$ cat config.mk
export PLATFORM = ihp-sg13g2
export DESIGN_NAME = main_fsm
export DESIGN_NICKNAME = d
export VERILOG_FILES = /design/src/rtl/mips_pkg.sv /design/src/rtl/aludec.sv /design/src/rtl/main_fsm.sv
export SDC_FILE = /design/constraint.sdc
export NUM_CORES = 1
export LEC_CHECK = 0
export ABC_CLOCK_PERIOD_IN_PS = 3050
export BUFFER_PORTS_ARGS = -buffer_cell sg13g2_buf_2
export CORE_ASPECT_RATIO = 0.8
export CORE_MARGIN = 20
export CORE_UTILIZATION = 35
export CTS_CLUSTER_DIAMETER = 150
export CTS_CLUSTER_SIZE = 7
export DETAILED_ROUTE_END_ITERATION = 8
export GPL_TIMING_DRIVEN = 0
export PLACE_DENSITY_LB_ADDON = 0.1
export SYNTH_ARGS = -nofsm -noshare
export SYNTH_HDL_FRONTEND = slang
export SYNTH_SLANG_ARGS = --single-unit
$ cat constraint.sdc
create_clock -name clk -period 3.05 [get_ports clk]
set_input_delay 0.1525 -clock clk [delete_from_list [all_inputs] [get_ports clk]]
set_output_delay 0.1525 -clock clk [all_outputs]
set_load 0.01 [all_outputs]
$ cat src/rtl/mips_pkg.sv
// Shared types and encodings for the multicycle MIPS controller:
// FSM state enum, opcode/funct constants, ALU codes and the per-state control word.
package mips_pkg;

    typedef enum logic [3:0] {
        S_FETCH   = 4'd0,
        S_DECODE  = 4'd1,
        S_MEMADR  = 4'd2,
        S_MEMRD   = 4'd3,
        S_MEMWB   = 4'd4,
        S_MEMWR   = 4'd5,
        S_EXECUTE = 4'd6,
        S_ALUWB   = 4'd7,
        S_BRANCH  = 4'd8,
        S_ADDIEX  = 4'd9,
        S_ADDIWB  = 4'd10,
        S_JUMP    = 4'd11
    } state_t;

    localparam logic [5:0] OP_RTYPE = 6'b000000;
    localparam logic [5:0] OP_LW    = 6'b100011;
    localparam logic [5:0] OP_SW    = 6'b101011;
    localparam logic [5:0] OP_BEQ   = 6'b000100;
    localparam logic [5:0] OP_BNE   = 6'b000101;
    localparam logic [5:0] OP_ADDI  = 6'b001000;
    localparam logic [5:0] OP_J     = 6'b000010;

    localparam logic [5:0] F_ADD = 6'b100000;
    localparam logic [5:0] F_SUB = 6'b100010;
    localparam logic [5:0] F_AND = 6'b100100;
    localparam logic [5:0] F_OR  = 6'b100101;
    localparam logic [5:0] F_SLT = 6'b101010;

    localparam logic [2:0] ALU_AND = 3'b000;
    localparam logic [2:0] ALU_OR  = 3'b001;
    localparam logic [2:0] ALU_ADD = 3'b010;
    localparam logic [2:0] ALU_SUB = 3'b110;
    localparam logic [2:0] ALU_SLT = 3'b111;

    localparam logic [1:0] ALUOP_ADD   = 2'b00;
    localparam logic [1:0] ALUOP_SUB   = 2'b01;
    localparam logic [1:0] ALUOP_FUNCT = 2'b10;

    localparam logic [1:0] SRCB_B     = 2'b00;
    localparam logic [1:0] SRCB_FOUR  = 2'b01;
    localparam logic [1:0] SRCB_IMM   = 2'b10;
    localparam logic [1:0] SRCB_IMMSH = 2'b11;

    localparam logic [1:0] PCSRC_ALU    = 2'b00;
    localparam logic [1:0] PCSRC_ALUOUT = 2'b01;
    localparam logic [1:0] PCSRC_JUMP   = 2'b10;

    typedef struct packed {
        logic       pcwrite;
        logic       branch;
        logic       bne;
        logic       memwrite;
        logic       iord;
        logic       irwrite;
        logic       regdst;
        logic       memtoreg;
        logic       regwrite;
        logic       alusrca;
        logic [1:0] alusrcb;
        logic [1:0] pcsrc;
        logic [1:0] aluop;
    } ctrl_t;

    // Moore control word for a state; bne only matters in BRANCH, where it
    // selects whether a taken branch needs zero=1 or zero=0.
    function automatic ctrl_t state_ctrl(input state_t s, input logic is_bne);
        ctrl_t c;
        c = '0;
        case (s)
            S_FETCH: begin
                c.irwrite = 1'b1;
                c.alusrcb = SRCB_FOUR;
                c.pcsrc   = PCSRC_ALU;
                c.pcwrite = 1'b1;
                c.aluop   = ALUOP_ADD;
            end
            S_DECODE: begin
                c.alusrcb = SRCB_IMMSH;
                c.aluop   = ALUOP_ADD;
            end
            S_MEMADR: begin
                c.alusrca = 1'b1;
                c.alusrcb = SRCB_IMM;
                c.aluop   = ALUOP_ADD;
            end
            S_MEMRD: c.iord = 1'b1;
            S_MEMWB: begin
                c.memtoreg = 1'b1;
                c.regwrite = 1'b1;
            end
            S_MEMWR: begin
                c.iord     = 1'b1;
                c.memwrite = 1'b1;
            end
            S_EXECUTE: begin
                c.alusrca = 1'b1;
                c.alusrcb = SRCB_B;
                c.aluop   = ALUOP_FUNCT;
            end
            S_ALUWB: begin
                c.regdst   = 1'b1;
                c.regwrite = 1'b1;
            end
            S_BRANCH: begin
                c.alusrca = 1'b1;
                c.alusrcb = SRCB_B;
                c.aluop   = ALUOP_SUB;
                c.pcsrc   = PCSRC_ALUOUT;
                c.branch  = 1'b1;
                c.bne     = is_bne;
            end
            S_ADDIEX: begin
                c.alusrca = 1'b1;
                c.alusrcb = SRCB_IMM;
                c.aluop   = ALUOP_ADD;
            end
            S_ADDIWB: c.regwrite = 1'b1;
            S_JUMP: begin
                c.pcsrc   = PCSRC_JUMP;
                c.pcwrite = 1'b1;
            end
            default: c = '0;
        endcase
        return c;
    endfunction

endpackage

$ cat src/rtl/aludec.sv
// ALU decoder: maps the FSM's aluop class and the R-type funct field to an ALU code.
module aludec
    import mips_pkg::*;
(
    input  logic [5:0] funct,
    input  logic [1:0] aluop,
    output logic [2:0] alucontrol
);

    always_comb begin
        alucontrol = ALU_ADD;
        case (aluop)
            ALUOP_ADD: alucontrol = ALU_ADD;
            ALUOP_SUB: alucontrol = ALU_SUB;
            default: begin
                case (funct)
                    F_ADD:   alucontrol = ALU_ADD;
                    F_SUB:   alucontrol = ALU_SUB;
                    F_AND:   alucontrol = ALU_AND;
                    F_OR:    alucontrol = ALU_OR;
                    F_SLT:   alucontrol = ALU_SLT;
                    default: alucontrol = ALU_ADD;
                endcase
            end
        endcase
    end

endmodule

$ cat src/rtl/main_fsm.sv
// Multicycle MIPS main controller: sequences fetch/decode/execute per opcode
// and drives registered datapath controls; only pcen mixes in the zero flag.
//
// state     | meaning
// ----------+---------------------------------------------
// FETCH     | read instr at PC into IR, PC <= PC + 4
// DECODE    | read regs, precompute branch target
// MEMADR    | compute lw/sw effective address
// MEMRD     | read data memory at ALUOut
// MEMWB     | write loaded data to rt
// MEMWR     | write B to memory at ALUOut (one cycle)
// EXECUTE   | R-type ALU operation
// ALUWB     | write ALU result to rd
// BRANCH    | compare and conditionally load branch target
// ADDIEX    | rs + sign-extended immediate
// ADDIWB    | write addi result to rt
// JUMP      | load jump target into PC
module main_fsm
    import mips_pkg::*;
#(
    parameter bit SUPPORT_BNE = 1'b1
) (
    input  logic       clk,
    input  logic       reset,
    input  logic [5:0] op,
    input  logic [5:0] funct,
    input  logic       zero,
    output logic       pcen,
    output logic       memwrite,
    output logic       iord,
    output logic       irwrite,
    output logic       regdst,
    output logic       memtoreg,
    output logic       regwrite,
    output logic       alusrca,
    output logic [1:0] alusrcb,
    output logic [1:0] pcsrc,
    output logic [2:0] alucontrol
);

    state_t state_q, state_d;
    ctrl_t  ctrl_q, ctrl_d;
    ctrl_t  ctrl_out;
    logic   is_bne_d;
    logic   state_legal;

    assign is_bne_d = SUPPORT_BNE && (op == OP_BNE);

    always_comb begin
        state_d = S_FETCH;
        case (state_q)
            S_FETCH:  state_d = S_DECODE;
            S_DECODE: begin
                case (op)
                    OP_LW, OP_SW: state_d = S_MEMADR;
                    OP_RTYPE:     state_d = S_EXECUTE;
                    OP_BEQ:       state_d = S_BRANCH;
                    OP_BNE:       state_d = SUPPORT_BNE ? S_BRANCH : S_FETCH;
                    OP_ADDI:      state_d = S_ADDIEX;
                    OP_J:         state_d = S_JUMP;
                    default:      state_d = S_FETCH;
                endcase
            end
            S_MEMADR:  state_d = (op == OP_LW) ? S_MEMRD : S_MEMWR;
            S_MEMRD:   state_d = S_MEMWB;
            S_EXECUTE: state_d = S_ALUWB;
            S_ADDIEX:  state_d = S_ADDIWB;
            default:   state_d = S_FETCH;
        endcase
    end

    // Outputs are registered alongside the state so they are glitch-free Moore values.
    assign ctrl_d = state_ctrl(state_d, is_bne_d);

    always_ff @(posedge clk or posedge reset) begin
        if (reset) begin
            state_q <= S_FETCH;
            ctrl_q  <= state_ctrl(S_FETCH, 1'b0);
        end else begin
            state_q <= state_d;
            ctrl_q  <= ctrl_d;
        end
    end

    // A corrupted state register must not leave stale enables on the datapath.
    assign state_legal = (state_q <= S_JUMP);
    assign ctrl_out    = state_legal ? ctrl_q : '0;

    assign pcen     = ctrl_out.pcwrite | (ctrl_out.branch & (zero ^ ctrl_out.bne));
    assign memwrite = ctrl_out.memwrite;
    assign iord     = ctrl_out.iord;
    assign irwrite  = ctrl_out.irwrite;
    assign regdst   = ctrl_out.regdst;
    assign memtoreg = ctrl_out.memtoreg;
    assign regwrite = ctrl_out.regwrite;
    assign alusrca  = ctrl_out.alusrca;
    assign alusrcb  = ctrl_out.alusrcb;
    assign pcsrc    = ctrl_out.pcsrc;

    aludec u_aludec (
        .funct      (funct),
        .aluop      (ctrl_out.aluop),
        .alucontrol (alucontrol)
    );

endmodule

==> results of run 1 <==
==> cells by family after synthesis <==
kind of cell           count (synthesis)  share of synthesized area, %
AND/OR/NAND/NOR                       64                         34.16
flip-flops                            18                         50.31
AO/OA/AOI/OAI                         15                         9.207
buffers and inverters                 10                         4.659
XOR/XNOR                               2                         1.656
==> cells in the mapped netlist, types with 2 or more instances <==
cell type	instances	area, sq um
o21ai_1	5	45.36
nand2b_1	7	63.50
nand2_1	6	43.55
a21oi_1	3	27.22
a22oi_1	3	32.55
nor2_1	9	65.32
inv_1	8	43.55
or3_1	5	63.50
dfrbpq_1	18	881.8
nor3_1	6	54.43
a221oi_1	3	43.55
nor2b_1	4	36.29
nor4_1	2	21.77
xor2_1	2	29.03
nor3_2	2	32.66
and2_1	12	108.9
nand3_1	7	63.50
==> worst max-delay path by stage <==
| stage | end | slack (ns) | cells after the start |
|---|---|---|---|
| final | alucontrol[1] | 1.64 | 7 |
| after detailed placement | ctrl_q[6]$_DFF_PP0_ | 1.73 | 6 |
| after global routing | alucontrol[1] | 1.51 | 7 |
| after CTS | alucontrol[1] | 1.61 | 7 |
| after floorplan | ctrl_q[5]$_DFF_PP0_ | 2.07 | 5 |
| after global placement | ctrl_q[6]$_DFF_PP0_ | 1.85 | 6 |
==> per-stage QoR <==
step | total power, mW | util, %
after CTS | 0.6843 | 44.86
after detailed placement | 0.5677 | 43.10
after global placement | 0.5650 | 42.34
final | 0.6782 | 44.86
after global routing | 0.7181 | 44.86
after floorplan | 0.5063 | -
==> registers in the layout, summed over array words and instances, names as in the netlist <==
signal   count
ctrl_q      14
state_q      4
==> power groups by stage <==
stage / logic [mW] / registers (mW) / clock network, mW
after floorplan: 0.106 / 0.400 / 0
after global routing: 0.183 / 0.405 / 0.130
after detailed placement: 0.163 / 0.405 / 0
after global placement: 0.160 / 0.405 / 0
after CTS: 0.164 / 0.401 / 0.120
final: 0.161 / 0.402 / 0.115
==> worst register-to-register path, delay by kind of cell, from the launching register on <==
kind / cells / stage delay (ns)
AOI/OAI and AO/OA: 1 / 0.36
buffers and inverters: 2 / 0.28
DFF: 1 / 0.19
and+or+nand+nor: 3 / 0.37
==> cell type report <==
type | instances | area, sq um
Clock inverter | 2 | 10.89
Fill cell | 307 | 2625
Buffer | 2 | 38.10
Multi-Input combinational cell | 81 | 789.3
Sequential cell | 18 | 881.8
Inverter | 8 | 43.55
Timing Repair Buffer | 34 | 299.4
Clock buffer | 5 | 72.58
==> layer usage <==
metal   global-route usage, %  share of wire [%]  vias to the layer above
Metal5                      0                  0                        -
Metal4                      0               0.88                        0
Metal3                  7.279                 45                       12
Metal2                  10.57                 54                      389
Metal1                      -                  -                      467
==> results.md, run 1 <==
* Sequential cell fraction of total power at 59.2%
* Fraction of final layout cells sized beyond drive strength 1 at 26.00%
* Area overhead of the layout relative to synthesis at 21.84%
* Share of the yosys chip area belonging to registers at 50.31%
* Antenna Diode Count at 0
* Clock tree from TritonCTS: built
* Critical Path Sink Type: primary output
* IR drop worst, VDD at 2032 uV
* Required time worst endpoint at 2.90 ns
* Primary flip-flop cell chosen by synthesis mapping: dfrbpq_1
* Netlist Area Pre-Place at 1753 sq um
* Global route total overflow at 0
* Number of nets in the finished design at 165
* Commonest cells after routing, fill and taps aside: buf_2, dfrbpq_1, and2_1
* Vias/cell at 5.787
* Final Skew at 0.004736 ns
* Hold path cells at 2
* DR WL Metal4 at 32 um
* Overall routing resource usage at 4.362%
* Synth Net Count at 124
* Drc violations at 0
* Start point of the worst min-delay path: op[0]
* Largest fanout on the critical path at 8
* Post-placement cell area at 2052 sq um
* DR WL Metal3 at 1638 um
* Normalized max-slew margin at 84.05%
* Routed length per placed instance at 24.17 um
* Number of buffers and inverters on the critical path at 4
* Maximum clock insertion buffer count at 2
* Initial antenna violation count at 0
* Clock Tree Root: buf_4
* Most common cell after layout, fill and taps aside: buf_2
* Arr. time, crit path at 1.25 ns
* Setup repair after global routing missed its margin: false
* Clock insertion delay at the later pin of the skew report at 0.19 ns
* Crit share post-route at 46.09%
* Net switching component of the power at 0.1531 mW
* Total core area at 4761 sq um
* FMAX at 711.4 MHz
* Post-CTS Repair Setup Buffers at 0
* Maximum level of the CTS H-tree at 2
* Post-Route WL at 3626 um
* Quantity of I/O buffers inserted on ports at 29
* Kind of cell adding the most delay to the critical path: buffers and inverters
* Count of TritonRoute iterations in the first routing pass at 4
* Number of rows in the core area at 16
* Result of the run: finished clean
* End of the worst register-to-register path: ctrl_q[6]$_DFF_PP0_
* Minimum setup slack among reg-to-reg paths at 1.73 ns
* Count of mapped cells out of synthesis at 109
* Cells along the critical path: buf_8, buf_1, nand2_1, buf_1, nand3_1, nand2b_1, buf_2
* Combinational cell fraction of total power at 23.8%
* Non-Filler Instances at 150
* Die area at 12300 sq um
* Max Cap Viol at 0
* Slew Viols, Final at 0
* Number of buffers added to fix hold violations after cts at 0
* Avg Cell Area, Syn at 16.08 sq um
* Critical Path Max Stage Delay at 0.20 ns
* Metal2 layer wirelength in the final routing at 1955 um
* Vias in the first global route at 907
* Worst Hold Endpoint: ctrl_q[13]$_DFF_PP0_
* Startpoint of the worst register-to-register path: state_q[3]$_DFF_PP0_
* Power density over cell area at 317.6 nW/um^2
* CTS sink cnt at 18
* Maximum number of pins on one net before global-route repair at 9
* Reg2Reg Depth at 6
* Wire length of the first global-routing pass at 5695 um
* Initial Util at 36.81%
* Placed Cells at 143
* Critical path class: reg -> out
* Quantity of gates resized following cts at 0
* Setup slack of the critical path after layout at 1.644 ns
* Setup slack at placement at 1.733 ns
* Clock-pin slew on the worst setup and hold paths at 0.04 ns
* Tap cell count at 0
* Worst Hold Class: in -> reg
* Number of endpoints failing setup at the final stage at 0
* Clock buffers created by TritonCTS at 5
* Switching part of the total power at 22.58%
* Max-fanout violation count at 0
* Post-route minimum period at 1.406 ns
* Actual slew at the worst max-slew pin at 0.3999 ns
* I/O pin total at 30
* Violation count after the first detailed-route iteration at 50
* Number of warning messages in the yosys log at 1
* Total via count after detailed routing at 868
* Final design instance area without fill at 2136 sq um
* Worst hold margin at 0.1565 ns
* Setup_tns at 0 ns
* Die Width at 119.1 um
* Type of origin of the critical path: flip-flop
* Routability cong. at 0.5019
* Number of synthesized register bits at 18
* Remaining number of nets flagged by the antenna check after routing at 0
* Half-perimeter wire length after placement at 2947 um
* CP max stage cell: dfrbpq_1
* Fraction of power consumed by the clock network at 17.0%
* Final Hold Viols at 0
* Most common cell on crit path: buf_1
* Worst Setup SP: state_q[2]$_DFF_PP0_
* Number of library cell types mapped by synthesis at 24
* Internal power at 0.5249 mW
* Leakage power summed over all cells at 172.2 nW
* Vertical die dimension at 103.3 um
No activity file was read; power rests on OpenSTA's default activity.
==> run 2, diff against run 1 <==
--- a/config.mk
+++ b/config.mk
@@ -5,7 +5,8 @@
 export SDC_FILE = /design/constraint.sdc
 export NUM_CORES = 1
 export LEC_CHECK = 0
-export ABC_CLOCK_PERIOD_IN_PS = 3050
+export ABC_AREA = 1
+export ABC_CLOCK_PERIOD_IN_PS = 1170
 export BUFFER_PORTS_ARGS = -buffer_cell sg13g2_buf_2
 export CORE_ASPECT_RATIO = 0.8
 export CORE_MARGIN = 20
==> constraint.sdc (replaced) <==
create_clock -name clk -period 1.17 [get_ports clk]
set_input_delay 0.0585 -clock clk [delete_from_list [all_inputs] [get_ports clk]]
set_output_delay 0.0585 -clock clk [all_outputs]
set_load 0.01 [all_outputs]
==> run 2 against run 1 <==
Non-clock buffer count fell by 2. Highest routed layer unchanged. Largest cell class unchanged. Largest power group unchanged. Sequential cell count did not move. Register-to-register slack got worse by 1.6 ns. Synthesized cell count rose by 15%. Count of clock-buffer cells in the layout did not move.
==> results.md, run 2 <==
* Quantity of I/O buffers inserted on ports at 29 (unchanged)
* Total core area at 4790 sq um (+0.61%)
* FMAX at 973.6 MHz
* Kind of cell adding the most delay to the critical path: buffers and inverters
* Sequential cell fraction of total power at 60.0% (+0.8 points)
* IR drop worst, VDD at 3953 uV (+94%)
* Violation count after the first detailed-route iteration at 39 (-22%)
* Worst Hold Endpoint: ctrl_q[13]$_DFF_PP0_
* Count of mapped cells out of synthesis at 125 (+15%)
* CTS sink cnt at 18 (unchanged)
* Crit share post-route at 87.79%
* Number of rows in the core area at 16 (unchanged)
* Number of nets in the finished design at 180 (+9.1%)
* Most common cell after layout, fill and taps aside: buf_2
* Number of synthesized register bits at 18 (unchanged)
* Area overhead of the layout relative to synthesis at 21.22%
* Initial antenna violation count at 0 (unchanged)
* Initial Util at 37.12% (+0.31 points)
* Tap cell count at 0 (unchanged)
* Final-layout fill cell count at 301 (-2.0%)
* Proportion of netlist area held by the largest area contributor at 49.59% (-0.72 points)
* Critical path class: reg -> out
* CP max stage cell: dfrbpq_1
* Worst Hold Class: in -> reg
* Most used standard cell by instance count after synthesis: inv_1
* Global route total overflow at 0 (unchanged)
* Count of TritonRoute iterations in the first routing pass at 4 (unchanged)
* Cells along the critical path: nand2_1, inv_1, buf_1, buf_2, nor2b_1, buf_2
* Primary flip-flop cell chosen by synthesis mapping: dfrbpq_1
* Most flop-heavy register: ctrl_q
* Largest fanout on the critical path at 8 (unchanged)
* End of the worst register-to-register path: ctrl_q[5]$_DFF_PP0_
* Main area contributors after synthesis: dfrbpq_1, nand2_1, nor2b_1
* Total via count after detailed routing at 816 (-6.0%)
* Wire length of the first global-routing pass at 5241 um (-8.0%)
* Largest area contributor in the synthesized netlist: dfrbpq_1
* Fraction of final layout cells sized beyond drive strength 1 at 33.94% (+7.9 points)
* Setup slack of the critical path after layout at 0.1429 ns (-1.501 ns)
* Actual slew at the worst max-slew pin at 0.2172 ns (-0.1827 ns)
* Setup_tns at 0 ns (unchanged)
* Start point of the worst min-delay path: op[0]
* Power after layout at 1.762 mW (+160%)
* Share of the yosys chip area belonging to registers at 49.59% (-0.72 points)
* Reg2Reg Depth at 9 (+3)
* Max Cap Viol at 0 (unchanged)
* Worst hold margin at 0.05239 ns (-0.1042 ns)
* Result of the run: finished clean
* Critical Path Max Stage Delay at 0.24 ns (+0.04 ns)
* Maximum level of the CTS H-tree at 2 (unchanged)
* Type of origin of the critical path: flip-flop
* Vias in the first global route at 841 (-7.3%)
* Internal power at 1.352 mW (+160%)
* Maximum clock insertion buffer count at 2 (unchanged)
* Maximum number of pins on one net before global-route repair at 9 (unchanged)
* Leakage power summed over all cells at 173.5 nW (+0.71%)
* Required time worst endpoint at 1.11 ns (-1.79 ns)
* Synth Net Count at 140 (+13%)
* Arr. time, crit path at 0.97 ns (-0.28 ns)
* Half-perimeter wire length after placement at 2791 um (-5.3%)
* Routability cong. at 0.4939 (-1.6%)
* Final Hold Viols at 0 (unchanged)
* Number of warning messages in the yosys log at 1 (unchanged)
* Normalized max-slew margin at 91.34% (+7.3 points)
* Clock insertion delay at the later pin of the skew report at 0.18 ns (about the same)
* Hold path cells at 2 (unchanged)
* Post-route minimum period at 1.027 ns
* Number of buffers and inverters on the critical path at 4 (unchanged)
* Setup repair after global routing missed its margin: false
* Vertical die dimension at 103.8 um (+0.44%)
* Routed length per placed instance at 19.61 um (-19%)
* Clock tree from TritonCTS: built
* Most common cell on crit path: buf_2
* Die area at 12420 sq um (+0.92%)
* I/O pin total at 30 (unchanged)
* Clock buffers created by TritonCTS at 5 (unchanged)
* Clock-pin slew on the worst setup and hold paths at 0.04 ns (about the same)
* Vias/cell at 4.945 (-15%)
* Switching part of the total power at 23.22% (+0.64 points)
* Antenna Diode Count at 0 (unchanged)
* Netlist Area Pre-Place at 1778 sq um (+1.4%)
* Critical Path Sink Type: primary output
* Fraction of power consumed by the clock network at 16.8% (-0.2 points)
* Slew Viols, Final at 0 (unchanged)
* Commonest cells after routing, fill and taps aside: buf_2, inv_1, dfrbpq_1
* Number of endpoints failing setup at the final stage at 0 (unchanged)
* Die Width at 119.7 um (+0.48%)
* Net switching component of the power at 0.4090 mW (+170%)
* Flip-flop count of the largest register after layout at 14 (unchanged)
* Registers with the highest flip-flop counts: ctrl_q (14), state_q (4)
* Drc violations at 0 (unchanged)
* Post-synth top cells: inv_1, dfrbpq_1, nand2_1, nor2_1, nor2b_1
* Startpoint of the worst register-to-register path: state_q[1]$_DFF_PP0_
* Minimum setup slack among reg-to-reg paths at 0.16 ns (-1.57 ns)
* Final Skew at 0.004902 ns (+0.0001661 ns)
* Remaining number of nets flagged by the antenna check after routing at 0 (unchanged)
* Clock Tree Root: buf_4
* Setup slack at placement at 0.1574 ns (-1.576 ns)
* Power density over cell area at 817.3 nW/um^2 (+160%)
* Max-fanout violation count at 0 (unchanged)
* Number of library cell types mapped by synthesis at 20 (-17%)
* Post-Route WL at 3236 um (-11%)
* Avg Cell Area, Syn at 14.22 sq um (-12%)
* Combinational cell fraction of total power at 23.2% (-0.6 points)
* Overall routing resource usage at 3.910% (-0.45 points)
## run 2: cell count changes in the layout (fill, tap and decap cells not counted), sizes merged, moves of 5 or more
cell    change
nand2      +18
inv        +16
and2       -12
nor2       +10
nor2b       +8
nand2b      -7
or3         -5
## run 2: metrics by stage
step / std cells / utilization [%] / cell area [sq um]
after floorplan: 125 / - / 1778
after global placement: 154 / 42.61 / 2041
after detailed placement: 158 / 43.22 / 2070
after CTS: 165 / 44.96 / 2154
after global routing: 165 / 45.00 / 2156
final: 165 / 45.00 / 2156
## run 2: how the worst max path moves through the flow
stage               slack (ns)             endpoint  cells past startpoint            startpoint
CTS                       0.05             regwrite                      6  state_q[2]$_DFF_PP0_
finish                    0.14             regwrite                      6  state_q[2]$_DFF_PP0_
floorplan                 0.30  ctrl_q[5]$_DFF_PP0_                      9  state_q[1]$_DFF_PP0_
global placement          0.17  ctrl_q[5]$_DFF_PP0_                      8  state_q[3]$_DFF_PP0_
detailed placement        0.16  ctrl_q[5]$_DFF_PP0_                      9  state_q[1]$_DFF_PP0_
global route              0.03             regwrite                      6  state_q[2]$_DFF_PP0_
## run 2: layout make-up
class | count | area [sq um] | share of cell area (%)
flip-flops and latches | 18 | 881.8 | 40.91
multi-input cells | 82 | 745.7 | 34.60
repair buffers | 33 | 293.9 | 13.64
inverters | 24 | 143.3 | 6.650
clock buffers | 5 | 72.58 | 3.367
clock inverters | 2 | 10.89 | 0.5050
plain buffers | 1 | 7.258 | 0.3367
## run 2: worst register-to-register path: cells and delay by family (launching register included)
| kind | cells | stage delay, ns |
|---|---|---|
| buffers and inverters | 3 | 0.15 |
| AND/OR/NAND/NOR | 6 | 0.52 |
| flip-flops | 1 | 0.22 |
## run 2: cells by family after synthesis
family / count (synthesis) / share of synthesized area (%)
buffers and inverters: 25 / 8.469
AND/OR/NAND/NOR: 72 / 36.33
flip-flops: 18 / 49.59
AO/OA/AOI/OAI: 9 / 4.796
XOR/XNOR: 1 / 0.8163
## run 2: timing repair
action	4_1_cts	5_1_grt
resized for setup	0	1
setup endpoints to repair	0	8
setup buffers	0	0
hold buffers	0	0
## run 2: power groups by stage
stage	Clock (mW)	Combinational, mW	Sequential, mW
2_1_floorplan	0	0.271	1.06
3_3_place_gp	0	0.411	1.07
3_5_place_dp	0	0.415	1.07
4_1_cts	0.305	0.418	1.06
5_1_grt	0.332	0.468	1.06
6_report	0.296	0.408	1.06
## run 2: per-layer routing
metal | vias up | wire length [um] | global-route usage, %
Metal1 | 478 | - | -
Metal2 | 336 | 1846 | 9.661
Metal3 | 2 | 1386 | 6.371
Metal4 | 0 | 2 | 0
Metal5 | - | 0 | 0
==> run 3, diff against run 2 <==
--- a/config.mk
+++ b/config.mk
@@ -5,7 +5,6 @@
 export SDC_FILE = /design/constraint.sdc
 export NUM_CORES = 1
 export LEC_CHECK = 0
-export ABC_AREA = 1
 export ABC_CLOCK_PERIOD_IN_PS = 1170
 export BUFFER_PORTS_ARGS = -buffer_cell sg13g2_buf_2
 export CORE_ASPECT_RATIO = 0.8
@@ -15,7 +14,6 @@
 export CTS_CLUSTER_SIZE = 7
 export DETAILED_ROUTE_END_ITERATION = 8
 export GPL_TIMING_DRIVEN = 0
-export PLACE_DENSITY_LB_ADDON = 0.1
 export SYNTH_ARGS = -nofsm -noshare
 export SYNTH_HDL_FRONTEND = slang
 export SYNTH_SLANG_ARGS = --single-unit
==> run 3 against run 2 <==
Sequential cell count unchanged. Fmax down 5.9%. Non-clock buffer count up 7. Largest cell class unchanged. Final cell count down 6.1%. Combinational power up 8.6%. Sequential share of layout area down 0.66 points. Count of clock-buffer cells in the layout unchanged. Critical path type is now reg -> reg.
==> results.md, run 3 (synthesis results as in run 1) <==
* Largest fanout on the critical path at 8 (unchanged)
* Worst Hold Class: in -> reg
* I/O pin total at 30 (unchanged)
* Most common cell after layout, fill and taps aside: buf_2
* Post-placement cell area at 2059 sq um (-0.53%)
* Critical path class: reg -> reg
* Clock-pin slew on the worst setup and hold paths at 0.04 ns (about the same)
* Most flop-heavy register: ctrl_q
* Worst path depth at 6 (unchanged)
* Initial Util at 36.81% (-0.31 points)
* Slew Viols, Final at 0 (unchanged)
* Total via count after detailed routing at 880 (+7.8%)
* CTS sink cnt at 18 (unchanged)
* Number of nets in the finished design at 170 (-5.6%)
* Clock buffers created by TritonCTS at 5 (unchanged)
* Area overhead of the layout relative to synthesis at 25.26%
* Die Width at 119.1 um (-0.48%)
* Registers with the highest flip-flop counts: ctrl_q (14), state_q (4)
* Tap cell count at 0 (unchanged)
* Actual slew at the worst max-slew pin at 0.2448 ns (+0.02760 ns)
* Routed length per placed instance at 23.00 um (+17%)
* Total core area at 4761 sq um (-0.61%)
* Max-fanout violation count at 0 (unchanged)
* Die area at 12300 sq um (-0.91%)
* Flip-flop count of the largest register after layout at 14 (unchanged)
* Kind of cell adding the most delay to the critical path: simple AND/OR/NAND/NOR gates
* Clock insertion delay at the later pin of the skew report at 0.19 ns (about the same)
* CP max stage cell: dfrbpq_1
* Crit share post-route at 93.34% (+5.6 points)
* Result of the run: finished clean
* Setup_tns at 0 ns (unchanged)
* Final core utilization at 46.11% (+1.1 points)
* Cells along the critical path: nand2b_1, nor3_1, a221oi_1, buf_2, or3_1, nand3_1
* Routability cong. at 0.5312 (+7.6%)
* Quantity of I/O buffers inserted on ports at 29 (unchanged)
* Normalized max-slew margin at 90.24% (-1.1 points)
* Violation count after the first detailed-route iteration at 55 (+41%)
* Number of rows in the core area at 16 (unchanged)
* Maximum level of the CTS H-tree at 2 (unchanged)
* Final Hold Viols at 0 (unchanged)
* Antenna Diode Count at 0 (unchanged)
* Fraction of final layout cells sized beyond drive strength 1 at 29.03% (-4.9 points)
* Wire length of the first global-routing pass at 5572 um (+6.3%)
* Post-Route WL at 3565 um (+10%)
* Number of buffers and inverters on the critical path at 1 (-3)
* Vertical die dimension at 103.3 um (-0.44%)
* Count of TritonRoute iterations in the first routing pass at 4 (unchanged)
* Half-perimeter wire length after placement at 2947 um (+5.6%)
* Placed Cells at 144 (-8.9%)
* Initial antenna violation count at 0 (unchanged)
* Clock tree from TritonCTS: built
* Maximum number of pins on one net before global-route repair at 9 (unchanged)
* Vias/cell at 5.677 (+15%)
* Number of endpoints failing setup at the final stage at 0 (unchanged)
* Non-Filler Instances at 155 (-6.1%)
* Critical Path Sink Type: flip-flop
* FMAX at 915.7 MHz (-5.9%)
* Post-route minimum period at 1.092 ns (+0.06497 ns)
* Remaining number of nets flagged by the antenna check after routing at 0 (unchanged)
* Overall routing resource usage at 4.220% (+0.31 points)
* Hold path cells at 2 (unchanged)
* Clock Tree Root: buf_4
* Reg2Reg Depth at 6 (-3)
* Setup repair after global routing missed its margin: false
* Global route total overflow at 0 (unchanged)
* Vias in the first global route at 905 (+7.6%)
* Leakage power summed over all cells at 170.7 nW (-1.6%)
* Final design instance area without fill at 2195 sq um (+1.9%)
* Commonest cells after routing, fill and taps aside: buf_2, dfrbpq_1, and2_1
* Max Cap Viol at 0 (unchanged)
* Power density over cell area at 812.0 nW/um^2 (-0.65%)
* Required time worst endpoint at 1.24 ns (+0.13 ns)
* Type of origin of the critical path: flip-flop
* Drc violations at 0 (unchanged)
* IR drop worst, VDD at 5667 uV (+43%)
* Maximum clock insertion buffer count at 2 (unchanged)
* Critical Path Max Stage Delay at 0.26 ns (+0.02 ns)
* Arr. time, crit path at 1.16 ns (+0.19 ns)
* Final Skew at 0.003123 ns (-0.001779 ns)
## run 3: changes by cell type in the layout (fill, tap and decap cells not counted), sizes merged, moves of 5 or more
cell,before,now
nand2b,0,7
nor2b,12,4
buf,39,46
or3,0,5
nor2,20,10
and2,0,12
nand2,24,6
inv,26,10
## run 3: power breakdown
group          switching, mW  total (mW)  internal [mW]
clock network          0.132       0.294          0.162
registers             0.0404        1.05           1.00
logic                  0.228       0.443          0.215
## run 3: worst register-to-register path, stage by stage (launching register included)
cell	delay, ns
dfrbpq_1	0.26
nand2b_1	0.12
nor3_1	0.19
a221oi_1	0.08
buf_2	0.12
or3_1	0.16
nand3_1	0.04
## run 3: worst paths after layout
check | from | endpoint | slack (ns)
worst max-delay path | state_q[0]$_DFF_PP0_ | ctrl_q[5]$_DFF_PP0_ | 0.08
max in group asynchronous | reset | ctrl_q[11]$_DFF_PP0_ | 0.43
worst min-delay path | op[0] | ctrl_q[13]$_DFF_PP0_ | 0.06
worst max register to register | state_q[0]$_DFF_PP0_ | ctrl_q[5]$_DFF_PP0_ | 0.08
min in group asynchronous | reset | state_q[2]$_DFF_PP0_ | 0.26
worst min register to register | state_q[2]$_DFF_PP0_ | ctrl_q[9]$_DFF_PP0_ | 0.37
## run 3: layer usage
layer / share of wire (%) / vias up / wire (um) / global-route usage [%]
Metal5: 0 / - / 0 / 0
Metal1: - / 481 / - / -
Metal3: 48 / 11 / 1699 / 7.103
Metal4: 1.2 / 0 / 42 / 0
Metal2: 51 / 388 / 1823 / 10.14
## run 3: repair_timing
action | CTS | global route
setup endpoints to repair | 13 | 6
resized for setup | 4 | 3
setup buffers | 4 | 0
hold buffers | 0 | 0
pin swaps | 2 | 0
hold endpoints to repair | 0 | 0
## run 3: through the flow
step / hold slack [ns] / worst slack (ns) / power, mW
global route: 0.06822 / 0.00007627 / 1.875
finish: 0.05994 / 0.07792 / 1.783
CTS: 0.05425 / 0.02015 / 1.791
global placement: 0.2449 / 0.01352 / 1.465
detailed placement: 0.2530 / -0.06530 / 1.483
floorplan: 0.1450 / 0.1906 / 1.320
## run 3: final cells by class
type	instances	area [sq um]
Fill cell	297	2566
Timing Repair Buffer	39	353.8
Sequential cell	18	883.6
Clock inverter	2	10.89
Inverter	8	43.55
Multi-Input combinational cell	81	792.9
Buffer	2	38.10
Clock buffer	5	72.58
